--- config.mk ---
export PLATFORM = asap7
export DESIGN_NAME = csr_target_timeout_monitor
export DESIGN_NICKNAME = d
export VERILOG_FILES = /design/src/rtl/csr_target_timeout_monitor.sv
export SDC_FILE = /design/constraint.sdc
export NUM_CORES = 1
export LEC_CHECK = 0
export ABC_AREA = 1
export CAP_MARGIN = 40
export CORE_MARGIN = 3
export CORE_UTILIZATION = 39
export CORNER = BC
export DETAILED_ROUTE_END_ITERATION = 10
export DONT_BUFFER_PORTS = 1
export HOLD_SLACK_MARGIN = 3.0
export SLEW_MARGIN = 20
export SYNTH_ARGS = -nofsm -noshare
export SYNTH_HDL_FRONTEND = slang
export SYNTH_SLANG_ARGS = --single-unit
--- constraint.sdc ---
# times in ps, capacitances in fF
create_clock -name clk -period 250 [get_ports clk]
set_input_delay 25 -clock clk [delete_from_list [all_inputs] [get_ports clk]]
set_output_delay 25 -clock clk [all_outputs]
set_load 1 [all_outputs]
--- src/rtl/csr_target_timeout_monitor.sv ---
// csr_target_timeout_monitor
//
// Default target for a pipelined CSR bus segment. A request that no other
// target claims is acknowledged after a programmable number of enabled
// cycles. Reads complete with zero data and a fixed error flag. Every
// timed-out request is captured (select/address/direction/data), counted in
// a saturating counter and flagged on a sticky interrupt. Software can then
// see which address decoded to nothing.
//
// Cycle numbering: cycle 0 is the first enabled cycle in which valid is
// sampled high in IDLE. With timeout T the acknowledge is high in cycle T+1.
// For reads, read_data_valid is high in cycle T+2. All outputs are registered.

module csr_target_timeout_monitor #(
    parameter int TIMEOUT_WIDTH = 16,
    parameter int DATA_WIDTH    = 32,
    parameter int COUNT_WIDTH   = 8,
    parameter bit READ_ERROR    = 1'b1
) (
    input  logic                     clk,
    input  logic                     clk__enable,
    input  logic                     reset_n,

    input  logic [TIMEOUT_WIDTH-1:0] csr_timeout,

    input  logic                     csr_request__valid,
    input  logic                     csr_request__read_not_write,
    input  logic [15:0]              csr_request__select,
    input  logic [15:0]              csr_request__address,
    input  logic [DATA_WIDTH-1:0]    csr_request__data,

    input  logic                     status_clear,

    output logic                     csr_response__acknowledge,
    output logic                     csr_response__read_data_valid,
    output logic                     csr_response__read_data_error,
    output logic [DATA_WIDTH-1:0]    csr_response__read_data,

    output logic                     timeout_irq,
    output logic [COUNT_WIDTH-1:0]   timeout_count,
    output logic [15:0]              last_select,
    output logic [15:0]              last_address,
    output logic                     last_read_not_write,
    output logic [DATA_WIDTH-1:0]    last_data
);

    typedef enum logic [2:0] {
        ST_IDLE,
        ST_COUNTING,
        ST_ACK,
        ST_READ_DATA,
        ST_WAIT_DROP
    } state_t;

    state_t                   state;
    logic [TIMEOUT_WIDTH-1:0] counter;
    logic                     rnw_r;
    logic                     log_event;

    // A timeout fires on the last counting cycle if the master is still
    // holding the request. If valid has dropped, the request is treated as
    // aborted, even when the count has expired.
    assign log_event = (state == ST_COUNTING) &&
                       csr_request__valid &&
                       (counter == TIMEOUT_WIDTH'(1));

    // The default target never returns data.
    assign csr_response__read_data = '0;

    // Request sequencing: count down, acknowledge, optional read completion,
    // then wait for the master to release valid.
    always_ff @(posedge clk or negedge reset_n) begin
        if (!reset_n) begin
            state                         <= ST_IDLE;
            counter                       <= '0;
            rnw_r                         <= 1'b0;
            csr_response__acknowledge     <= 1'b0;
            csr_response__read_data_valid <= 1'b0;
            csr_response__read_data_error <= 1'b0;
        end else if (clk__enable) begin
            // NOTE: non-blocking assignments let the response strobes take a
            // default of 0 here and be raised below. Every register still
            // updates from values sampled at the same edge.
            csr_response__acknowledge     <= 1'b0;
            csr_response__read_data_valid <= 1'b0;
            csr_response__read_data_error <= 1'b0;

            case (state)
                ST_IDLE: begin
                    // A zero timeout disables the block entirely.
                    if (csr_request__valid && (csr_timeout != '0)) begin
                        counter <= csr_timeout;
                        rnw_r   <= csr_request__read_not_write;
                        state   <= ST_COUNTING;
                    end
                end

                ST_COUNTING: begin
                    // The count was loaded on entry, so later changes to
                    // csr_timeout do not affect this request.
                    if (!csr_request__valid) begin
                        state <= ST_IDLE;
                    end else if (counter == TIMEOUT_WIDTH'(1)) begin
                        state                     <= ST_ACK;
                        csr_response__acknowledge <= 1'b1;
                    end else begin
                        counter <= counter - TIMEOUT_WIDTH'(1);
                    end
                end

                ST_ACK: begin
                    if (rnw_r) begin
                        state                         <= ST_READ_DATA;
                        csr_response__read_data_valid <= 1'b1;
                        csr_response__read_data_error <= READ_ERROR;
                    end else begin
                        state <= ST_WAIT_DROP;
                    end
                end

                ST_READ_DATA: begin
                    state <= ST_WAIT_DROP;
                end

                ST_WAIT_DROP: begin
                    // The master must release valid for at least one cycle
                    // before another request can be recognised.
                    if (!csr_request__valid) begin
                        state <= ST_IDLE;
                    end
                end

                default: begin
                    state <= ST_IDLE;
                end
            endcase
        end
    end

    // Capture the identity of each timed-out request. Only reset clears it.
    always_ff @(posedge clk or negedge reset_n) begin
        if (!reset_n) begin
            last_select         <= '0;
            last_address        <= '0;
            last_read_not_write <= 1'b0;
            last_data           <= '0;
        end else if (clk__enable && log_event) begin
            last_select         <= csr_request__select;
            last_address        <= csr_request__address;
            last_read_not_write <= rnw_r;
            last_data           <= rnw_r ? '0 : csr_request__data;
        end
    end

    // Saturating timeout counter and sticky interrupt. A logging event takes
    // priority over a coincident status_clear, so that timeout is not lost.
    always_ff @(posedge clk or negedge reset_n) begin
        if (!reset_n) begin
            timeout_count <= '0;
            timeout_irq   <= 1'b0;
        end else if (clk__enable) begin
            if (log_event) begin
                timeout_irq <= 1'b1;
                if (status_clear) begin
                    timeout_count <= COUNT_WIDTH'(1);
                end else if (timeout_count != '1) begin
                    timeout_count <= timeout_count + COUNT_WIDTH'(1);
                end
            end else if (status_clear) begin
                timeout_count <= '0;
                timeout_irq   <= 1'b0;
            end
        end
    end

endmodule

==> flow_summary.toml, run 1 <==
[floorplan]
start_util_pct = 40.3
rows = 51
die_h_um = 20.2
pin_count = 195
dieWidth_um = 20.2
die_area_um2 = 407
coreArea_um2 = 194

[job]
drv_cap = 0

[synthesis]
synth_cell_types = 30
synth-seq-area-share_pct = 46.5
synth_xor_area_share_pct = 1.84
synth-simple-area-share_pct = 21.3
synth-compound-area-share_pct = 18.4
yosys.area_share.adder_pct = 0
netlist.area_leader.share_pct = 46.5
synth_comb_area_leader = "simple AND/OR/NAND/NOR gates"
syn_inst = 564
synth_top_area_cell = "DFFASRHQNx1"
yosysWarningCount = 1
netlist_top_cells_area = "DFFASRHQNx1, NOR2x1, INVx1"
synth_area_um2 = 78.3
syn_avg_cell_area_um2 = 0.139
ys_ff_latch = 96

[layout]
area_growth_pct = 32.1
final_util_pct = 53.3
antenna_cells = 0
layout-drive-gt1-share_pct = 35.2
stdcell_area_um2 = 103
fin_nets = 987
fillers = 941

[sta]
whs_ps = 6.43
worst_slew_pin_slew_ps = 147
skew_ps = 3.84
slew_violations = 0
fin_crit_ps = 247
fin_crit_sh_pct = 98.9
setup_slack_ps = 2.80
fmax_mhz = 4050
hold_viol = 0
max_slew_margin_pct = 54.0
setup_violations = 0

[hold_path]
holdCritPathClass = "primary input to flop"

[clock_network]
clk_latency_ps = 50
cts.sinks = 96
htreeDepth = 3
cts_tree = "built"
clkTransAtPathRegs_ps = 23
root_buffer = "BUFx4"
cts_made_buffers = 9
clk_path_buf_depth = 2

[grt]
grt_overflow = 0
grt_max_degree = 59
grt_pass1_wl_um = 3070
grt_pass1_vias = 5349
grt_usage_pct = 6.00

[placement]
placed_area_um2 = 83.3
io_buffer_count = 0
place_congestion = 0.524
hpwl_um = 1590
pre_cts_slack_ps = 19.4

[routing]
wire_per_inst_um = 2.23
drt-total-wl_um = 2240
m2Wirelength_um = 743
vias = 6079
detail_route.iter0.violations = 154
dr_wl_m4_um = 296
dr_wl_m3_um = 1000
drtPass1Iterations = 4
antenna_left = 0
via_per_inst = 6.03
drc = 0

[power_and_ir_drop]
p_per_area_nw_per_um2 = 18000
power_leakage_nw = 52.2
total_power_w = 0.00186
peakVddDrop_uv = 6020

[critical_path]
arrival_ps = 285
startpoint_type = "flop"
worstSetupPathType = "flop to flop"
cp-end-kind = "flop"
cp_max_fo = 38
worstPathRequired_ps = 288

[run_status]
outcome = "finished, final reports clean"
## sequential cells by signal, indices dropped and copies added (netlist names)
register                       cells
rnw_r                              1
csr_response__read_data_error      1
timeout_irq                        1
last_select                       16
timeout_count                      8
counter                           16
csr_response__acknowledge          1
last_data                         32
last_read_not_write                1
state                              3
last_address                      16
## placed cells by master, fill, tap and decap left out, types with 3 or more instances in the layout
master,synthesis,routed
AND2x2,7,7
AND4x1,4,4
AO21x1,46,46
AO21x2,10,10
AO22x1,32,32
AOI21x1,8,8
AOI22x1,3,3
BUFx2,40,237
BUFx3,7,9
BUFx4,0,9
DFFASRHQNx1,96,96
INVx1,107,107
NAND2x1,39,39
NAND2x2,9,9
NAND3x1,13,13
NOR2x1,79,79
NOR2x2,6,7
OA21x2,7,7
OAI21x1,24,24
TIEHIx1,1,96
TIELOx1,1,32
XOR2x2,9,9
## Yosys cell counts (all sizes together)
cell and instances:
AOI22 3, NAND2 48, NOR2 85, OR4 1, NAND3 14, XOR2 9, INV 108, AO22 32
OAI21 24, AND4 4, AO21 56, AND2 7, TIEHI 1, NOR3 2, OR3 1, AND3 3
AOI21 8, DFFASRHQN 96, BUF 52, OAI22 2, TIELO 1, OA21 7
## metal layers
layer,vias up,part of all wire [%],track usage [%]
M7,-,0,0
M1,2278,-,-
M5,0,9.0,3.44
M6,0,0,0
M2,3220,33,12.0
M4,127,13,2.98
M3,454,45,11.2
## power breakdown
part,switching (W),internal [W]
Combinational,0.000515,0.000391
Sequential,0.0000822,0.000523
Clock,0.000217,0.000132
Total,0.000814,0.00105
## through the flow
stage / cells / setup TNS, ps
detailed placement: 750 / 0
floorplan: 690 / 0
CTS: 921 / 0
finish: 1008 / 0
global placement: 750 / 0
global route: 1008 / -0.604
## worst max-delay path, stage by stage (launching register included)
cell,delay (ps)
DFFASRHQNx1,55
NAND2x2,18
NOR2x1,18
NAND2x2,17
NOR2x2,14
NAND2x2,14
NOR2x2,16
BUFx10,26
NOR2x1,14
AO21x2,14
BUFx2,12
## cell families after synthesis
group | count (synthesis)
and+or+nand+nor | 165
DFF | 96
buffers and inverters | 160
other | 2
AOI/OAI and AO/OA | 132
xor gates and xnor gates | 9
## final timing paths
kind,slack [ps],cells after the start,endpoint,from
worst max-delay path,3,10,last_select[3],counter[2]
worst min-delay path,6,3,csr_response__read_data_error,clk__enable
worst max register to register,3,10,last_select[3],counter[2]
worst min register to register,40,1,last_read_not_write,last_read_not_write
max in group asynchronous,153,5,counter[0],reset_n
min in group asynchronous,16,4,last_address[10],reset_n
## final cells by class
| cell class | count | area (µm²) | area share (%) |
|---|---|---|---|
| clock buffers | 10 | 1.15 | 1.11 |
| clock inverters | 6 | 0.991 | 0.959 |
| inverters | 108 | 4.74 | 4.58 |
| multi-input cells | 307 | 32.7 | 31.6 |
| flip-flops and latches | 96 | 36.4 | 35.2 |
| well taps | 102 | 2.97 | 2.88 |
| tie cells | 128 | 5.60 | 5.41 |
| repair buffers | 251 | 18.9 | 18.2 |
## what timing repair did
item / in CTS / in global routing
setup endpoints to repair: 0 / 41
hold buffers: 155 / 83
setup buffers: 0 / 3
hold endpoints to repair: 182 / 75
Note: power is estimated with default switching activity, not from simulation.
==> run 2: changes to the inputs <==
--- a/config.mk
+++ b/config.mk
@@ -10,6 +10,7 @@
 export CORE_MARGIN = 3
 export CORE_UTILIZATION = 39
 export CORNER = BC
+export CTS_BUF_LIST = BUFx8_ASAP7_75t_R
 export DETAILED_ROUTE_END_ITERATION = 10
 export DONT_BUFFER_PORTS = 1
 export HOLD_SLACK_MARGIN = 3.0
==> run 2 against run 1 <==
  * Count of clock-buffer cells in the layout fell by 1
  * First-iteration DRC count is 46% lower
  * Sequential share of layout area rose by 1.7 points
  * Critical path depth stayed put
  * Hold slack got worse by 1.9 ps
  * Combinational power fell by 6.5%
  * Utilization fell by 2.5 points
  * Register-to-register slack improved by 9 ps
==> flow_summary.toml, run 2 (synthesis results as in run 1) <==
[critical_path]
crit_family = "simple AND/OR/NAND/NOR gates"
startpoint_type = "flop"
worstPathCellList = "NAND2x2 > NOR2x2 > NAND2x2 > NOR2x2 > NAND2x2 > NOR2x2 > BUFx12f > NOR2x1 > AO21x2 > BUFx2"
cp_max_fo = 38
crit_slowest_cell = "DFFASRHQNx1"
cp-end-kind = "flop"
critical_path.max_stage_delay_ps = 55
worstSetupPathType = "flop to flop"
arrival_ps = 268
worst-path-buf-inv = 2
worstPathRequired_ps = 280

[clock_network]
clk_latency_ps = 43
clkTransAtPathRegs_ps = 15
htreeDepth = 3
cts.sinks = 96
clk_path_buf_depth = 2
cts_tree = "built"
cts_made_buffers = 9
root_buffer = "BUFx8"

[sta]
fin_crit_ps = 238
setup_tns_ps = 0
hold_viol = 0
fin_crit_sh_pct = 95.3
slew_violations = 0
rsz0062_at_grt = "no"
skew_ps = 3.14
max_slew_margin_pct = 16.9
fmax_mhz = 4200
worst_slew_pin_slew_ps = 266
setup_violations = 0

[power_and_ir_drop]
peakVddDrop_uv = 4960
p_per_area_nw_per_um2 = 18900
power_leakage_nw = 50.2

[grt]
grt_usage_pct = 6.06
grt_pass1_vias = 5357
grt_max_degree = 97
grt_overflow = 0
grt_pass1_wl_um = 3100

[floorplan]
die_area_um2 = 407
start_util_pct = 40.3
die_h_um = 20.2
rows = 51
coreArea_um2 = 194
pin_count = 195
dieWidth_um = 20.2

[placement]
io_buffer_count = 0
place_congestion = 0.524
hpwl_um = 1590
placed_area_um2 = 83.3

[hold_path]
holdCritPathClass = "primary input to flop"

[routing]
drtPass1Iterations = 4
detail_route.iter0.violations = 83
via_per_inst = 6.09
drc = 0
antenna_left = 0
drt-total-wl_um = 2110
wire_per_inst_um = 2.26
vias = 5681

[layout]
fillers = 961
largest_register_ff_count = 32
antenna_cells = 0
top_register = "last_data"
area_growth_pct = 26.0
final_cell_mix = "BUFx2, INVx1, DFFASRHQNx1, TIEHIx1, NOR2x1"
stdcell_area_um2 = 98.6
final_common_cell = "BUFx2"
fin_nets = 912
layout-drive-gt1-share_pct = 29.5

[job]
drv_cap = 0

[run_status]
outcome = "finished, final reports clean"
-- run 2: report_power, final --
part	switching, W	internal [W]
logic	0.000500	0.000347
registers	0.0000817	0.000526
clock network	0.000224	0.000183
total	0.000806	0.00106
-- run 2: per-layer routing --
metal	global-route usage [%]	wire (µm)	vias up
M7	0	0	-
M5	3.45	186	0
M6	0	0	0
M2	12.0	732	3046
M4	3.14	261	129
M3	11.3	929	378
M1	-	-	2128
-- run 2: final cells by class --
type	instances	area, µm²	area share (%)
Clock buffer	9	1.57	1.60
Clock inverter	7	1.05	1.06
Inverter	108	4.74	4.81
Multi-Input combinational cell	307	32.8	33.2
Sequential cell	96	36.4	36.9
Tap cell	102	2.97	3.02
Tie cell	128	5.60	5.68
Timing Repair Buffer	176	13.5	13.7
-- run 2: tightest hold or removal path: stages --
cell	delay [ps]
BUFx2	11
INVx1	5
AO21x1	13
OAI21x1	6
-- run 2: path summary, 6_finish.rpt --
kind / cells after the start / end / from / slack, ps
min in group asynchronous: 3 / last_select[3] / reset_n / 5
hold / removal: 4 / counter[6] / csr_timeout[6] / 5
setup reg to reg: 10 / last_select[5] / counter[10] / 12
hold reg to reg: 1 / last_read_not_write / last_read_not_write / 40
max in group asynchronous: 3 / counter[5] / reset_n / 157
setup / recovery: 10 / last_select[5] / counter[10] / 12
-- run 2: what timing repair did --
item / 4_1_cts / 5_1_grt
endpoints found under the hold margin: 177 / 14
setup buffers: 0 / 6
endpoints found under the setup margin: 0 / 42
hold buffers: 152 / 8
-- run 2: metrics by stage --
step | hold slack [ps] | util [%] | power (W) | setup WS, ps | instances
after floorplan | 8.10 | - | 0.00130 | 32.2 | 690
after global placement | 16.0 | 42.9 | 0.00137 | 22.5 | 750
after detailed placement | 15.9 | 42.9 | 0.00137 | 19.4 | 750
after CTS | 3.19 | 50.0 | 0.00184 | 4.60 | 918
after global routing | 3.17 | 50.8 | 0.00194 | 3.86 | 933
final | 4.58 | 50.8 | 0.00186 | 11.9 | 933
==> run 3: changes to the inputs <==
--- a/config.mk
+++ b/config.mk
@@ -14,6 +14,7 @@
 export DETAILED_ROUTE_END_ITERATION = 10
 export DONT_BUFFER_PORTS = 1
 export HOLD_SLACK_MARGIN = 3.0
+export RECOVER_POWER = 100
 export SLEW_MARGIN = 20
 export SYNTH_ARGS = -nofsm -noshare
 export SYNTH_HDL_FRONTEND = slang
==> run 3 against run 2 <==
  * The flow now finishes with violations (max-capacitance violations, max-slew violations)
  * Hold slack barely moved
  * Sequential share of layout area rose by 0.24 points
  * Sequential cell count did not move
  * Sequential power barely moved
  * Clock skew barely moved
  * Combinational power fell by 2.5%
  * Largest power group unchanged
==> flow_summary.toml, run 3 (synthesis results as in run 1) <==
[layout]
top_register = "last_data"
antenna_cells = 0
finalNonFillerCells = 933
final_common_cell = "BUFx2"
layout-drive-gt1-share_pct = 28.9
fin_nets = 912
area_growth_pct = 25.2
largest_register_ff_count = 32
final_cell_mix = "BUFx2, INVx1, DFFASRHQNx1, TIEHIx1, NOR2x1"

[critical_path]
crit_slowest_cell = "DFFASRHQNx1"
cp_max_fo = 16
worstPathRequired_ps = 289
worstSetupPathType = "flop to flop"
critical_path_depth = 9
cp-end-kind = "flop"
worst_r2r_path_depth = 9
startpoint_type = "flop"
startpoint = "counter[1]"
critical_path.max_stage_delay_ps = 61
arrival_ps = 278
worstPathCellList = "NAND2x2 > NOR2x1 > NAND2x2 > NOR2x2 > NAND3x1 > BUFx6f > NOR2x1 > AO22x1 > BUFx2"
rr_startpoint = "counter[1]"
crit_family = "simple AND/OR/NAND/NOR gates"
worst-path-buf-inv = 2

[sta]
setup_violations = 0
fmax_mhz = 4180
fin_crit_ps = 239
worst_slew_pin_slew_ps = 416
rsz0062_at_grt = "no"
skew_ps = 3.13
max_slew_margin_pct = -30.1
hold_viol = 0
whs_ps = 4.59
setup_tns_ps = 0
fin_crit_sh_pct = 95.6
slew_violations = 89

[power_and_ir_drop]
power_leakage_nw = 49.5
peakVddDrop_uv = 4940
p_per_area_nw_per_um2 = 18800
total_power_w = 0.00184

[floorplan]
coreArea_um2 = 194
pin_count = 195
rows = 51
die_h_um = 20.2
dieWidth_um = 20.2
die_area_um2 = 407
start_util_pct = 40.3

[clock_network]
root_buffer = "BUFx8"
clkTransAtPathRegs_ps = 15
cts.sinks = 96
clk_path_buf_depth = 2
cts_tree = "built"
clk_latency_ps = 43
cts_made_buffers = 9
htreeDepth = 3

[placement]
io_buffer_count = 0
dp_cells = 750
place_congestion = 0.524
hpwl_um = 1590

[routing]
antenna_left = 0
via_per_inst = 6.13
drc = 0
detail_route.iter0.violations = 119
drtPass1Iterations = 4
vias = 5719
wire_per_inst_um = 2.26
drt-total-wl_um = 2110

[run_status]
violations = "max-capacitance violations, max-slew violations"
outcome = "finished, violations left"

[grt]
grt_usage_pct = 6.06
grt_pass1_vias = 5357
grt_pass1_wl_um = 3100
grt_overflow = 0
grt_max_degree = 97

[hold_path]
hold_depth = 4
holdCritPathClass = "primary input to flop"
min_from = "csr_timeout[6]"

[job]
drv_cap = 1
-- run 3: what timing repair did --
item                                   CTS  global route
setup endpoints to repair                0            42
endpoints found under the hold margin  177            14
setup buffers                            0             6
hold buffers                           152             8
-- run 3: stage by stage --
stage | worst slack (ps) | cell area [µm²] | util [%]
2_1_floorplan | 32.2 | 83.8 | -
3_3_place_gp | 22.5 | 83.3 | 42.9
3_5_place_dp | 19.4 | 83.3 | 42.9
4_1_cts | 4.60 | 97.1 | 50.0
5_1_grt | 2.75 | 98.0 | 50.5
6_report | 11.0 | 98.0 | 50.5
-- run 3: where the power goes --
part           total [W]  internal, W  leakage [nW]  switching, W
registers       0.000609     0.000528          10.9     0.0000817
clock network   0.000407     0.000183          1.85      0.000225
logic           0.000826     0.000335          36.8      0.000491
-- run 3: cell type report --
type	count	area [µm²]
fillers	962	96.1
flip-flops and latches	96	36.4
multi-input cells	307	32.4
repair buffers	176	13.3
tie cells	128	5.60
inverters	108	4.74
well taps	102	2.97
clock buffers	9	1.57
clock inverters	7	1.05
-- run 3: worst reg2reg max path, stage delays in order, from the launching register on --
cell,delay (ps)
DFFASRHQNx1,61
NAND2x2,18
NOR2x1,15
NAND2x2,15
NOR2x2,12
NAND3x1,18
BUFx6f,18
NOR2x1,30
AO22x1,33
BUFx2,15
-- run 3: routing by layer --
layer	vias to the layer above	GRT usage, %	routed length, µm
M2	3076	12.0	729
M7	-	0	0
M6	0	0	0
M3	389	11.3	935
M4	125	3.14	262
M5	0	3.45	185
M1	2129	-	-
-- run 3: final timing paths --
kind	endpoint	slack, ps
max in group asynchronous	counter[3]	87
min reg2reg	last_read_not_write	40
min	counter[6]	5
max	last_data[21]	11
max reg2reg	last_data[21]	11
min in group asynchronous	last_select[3]	43
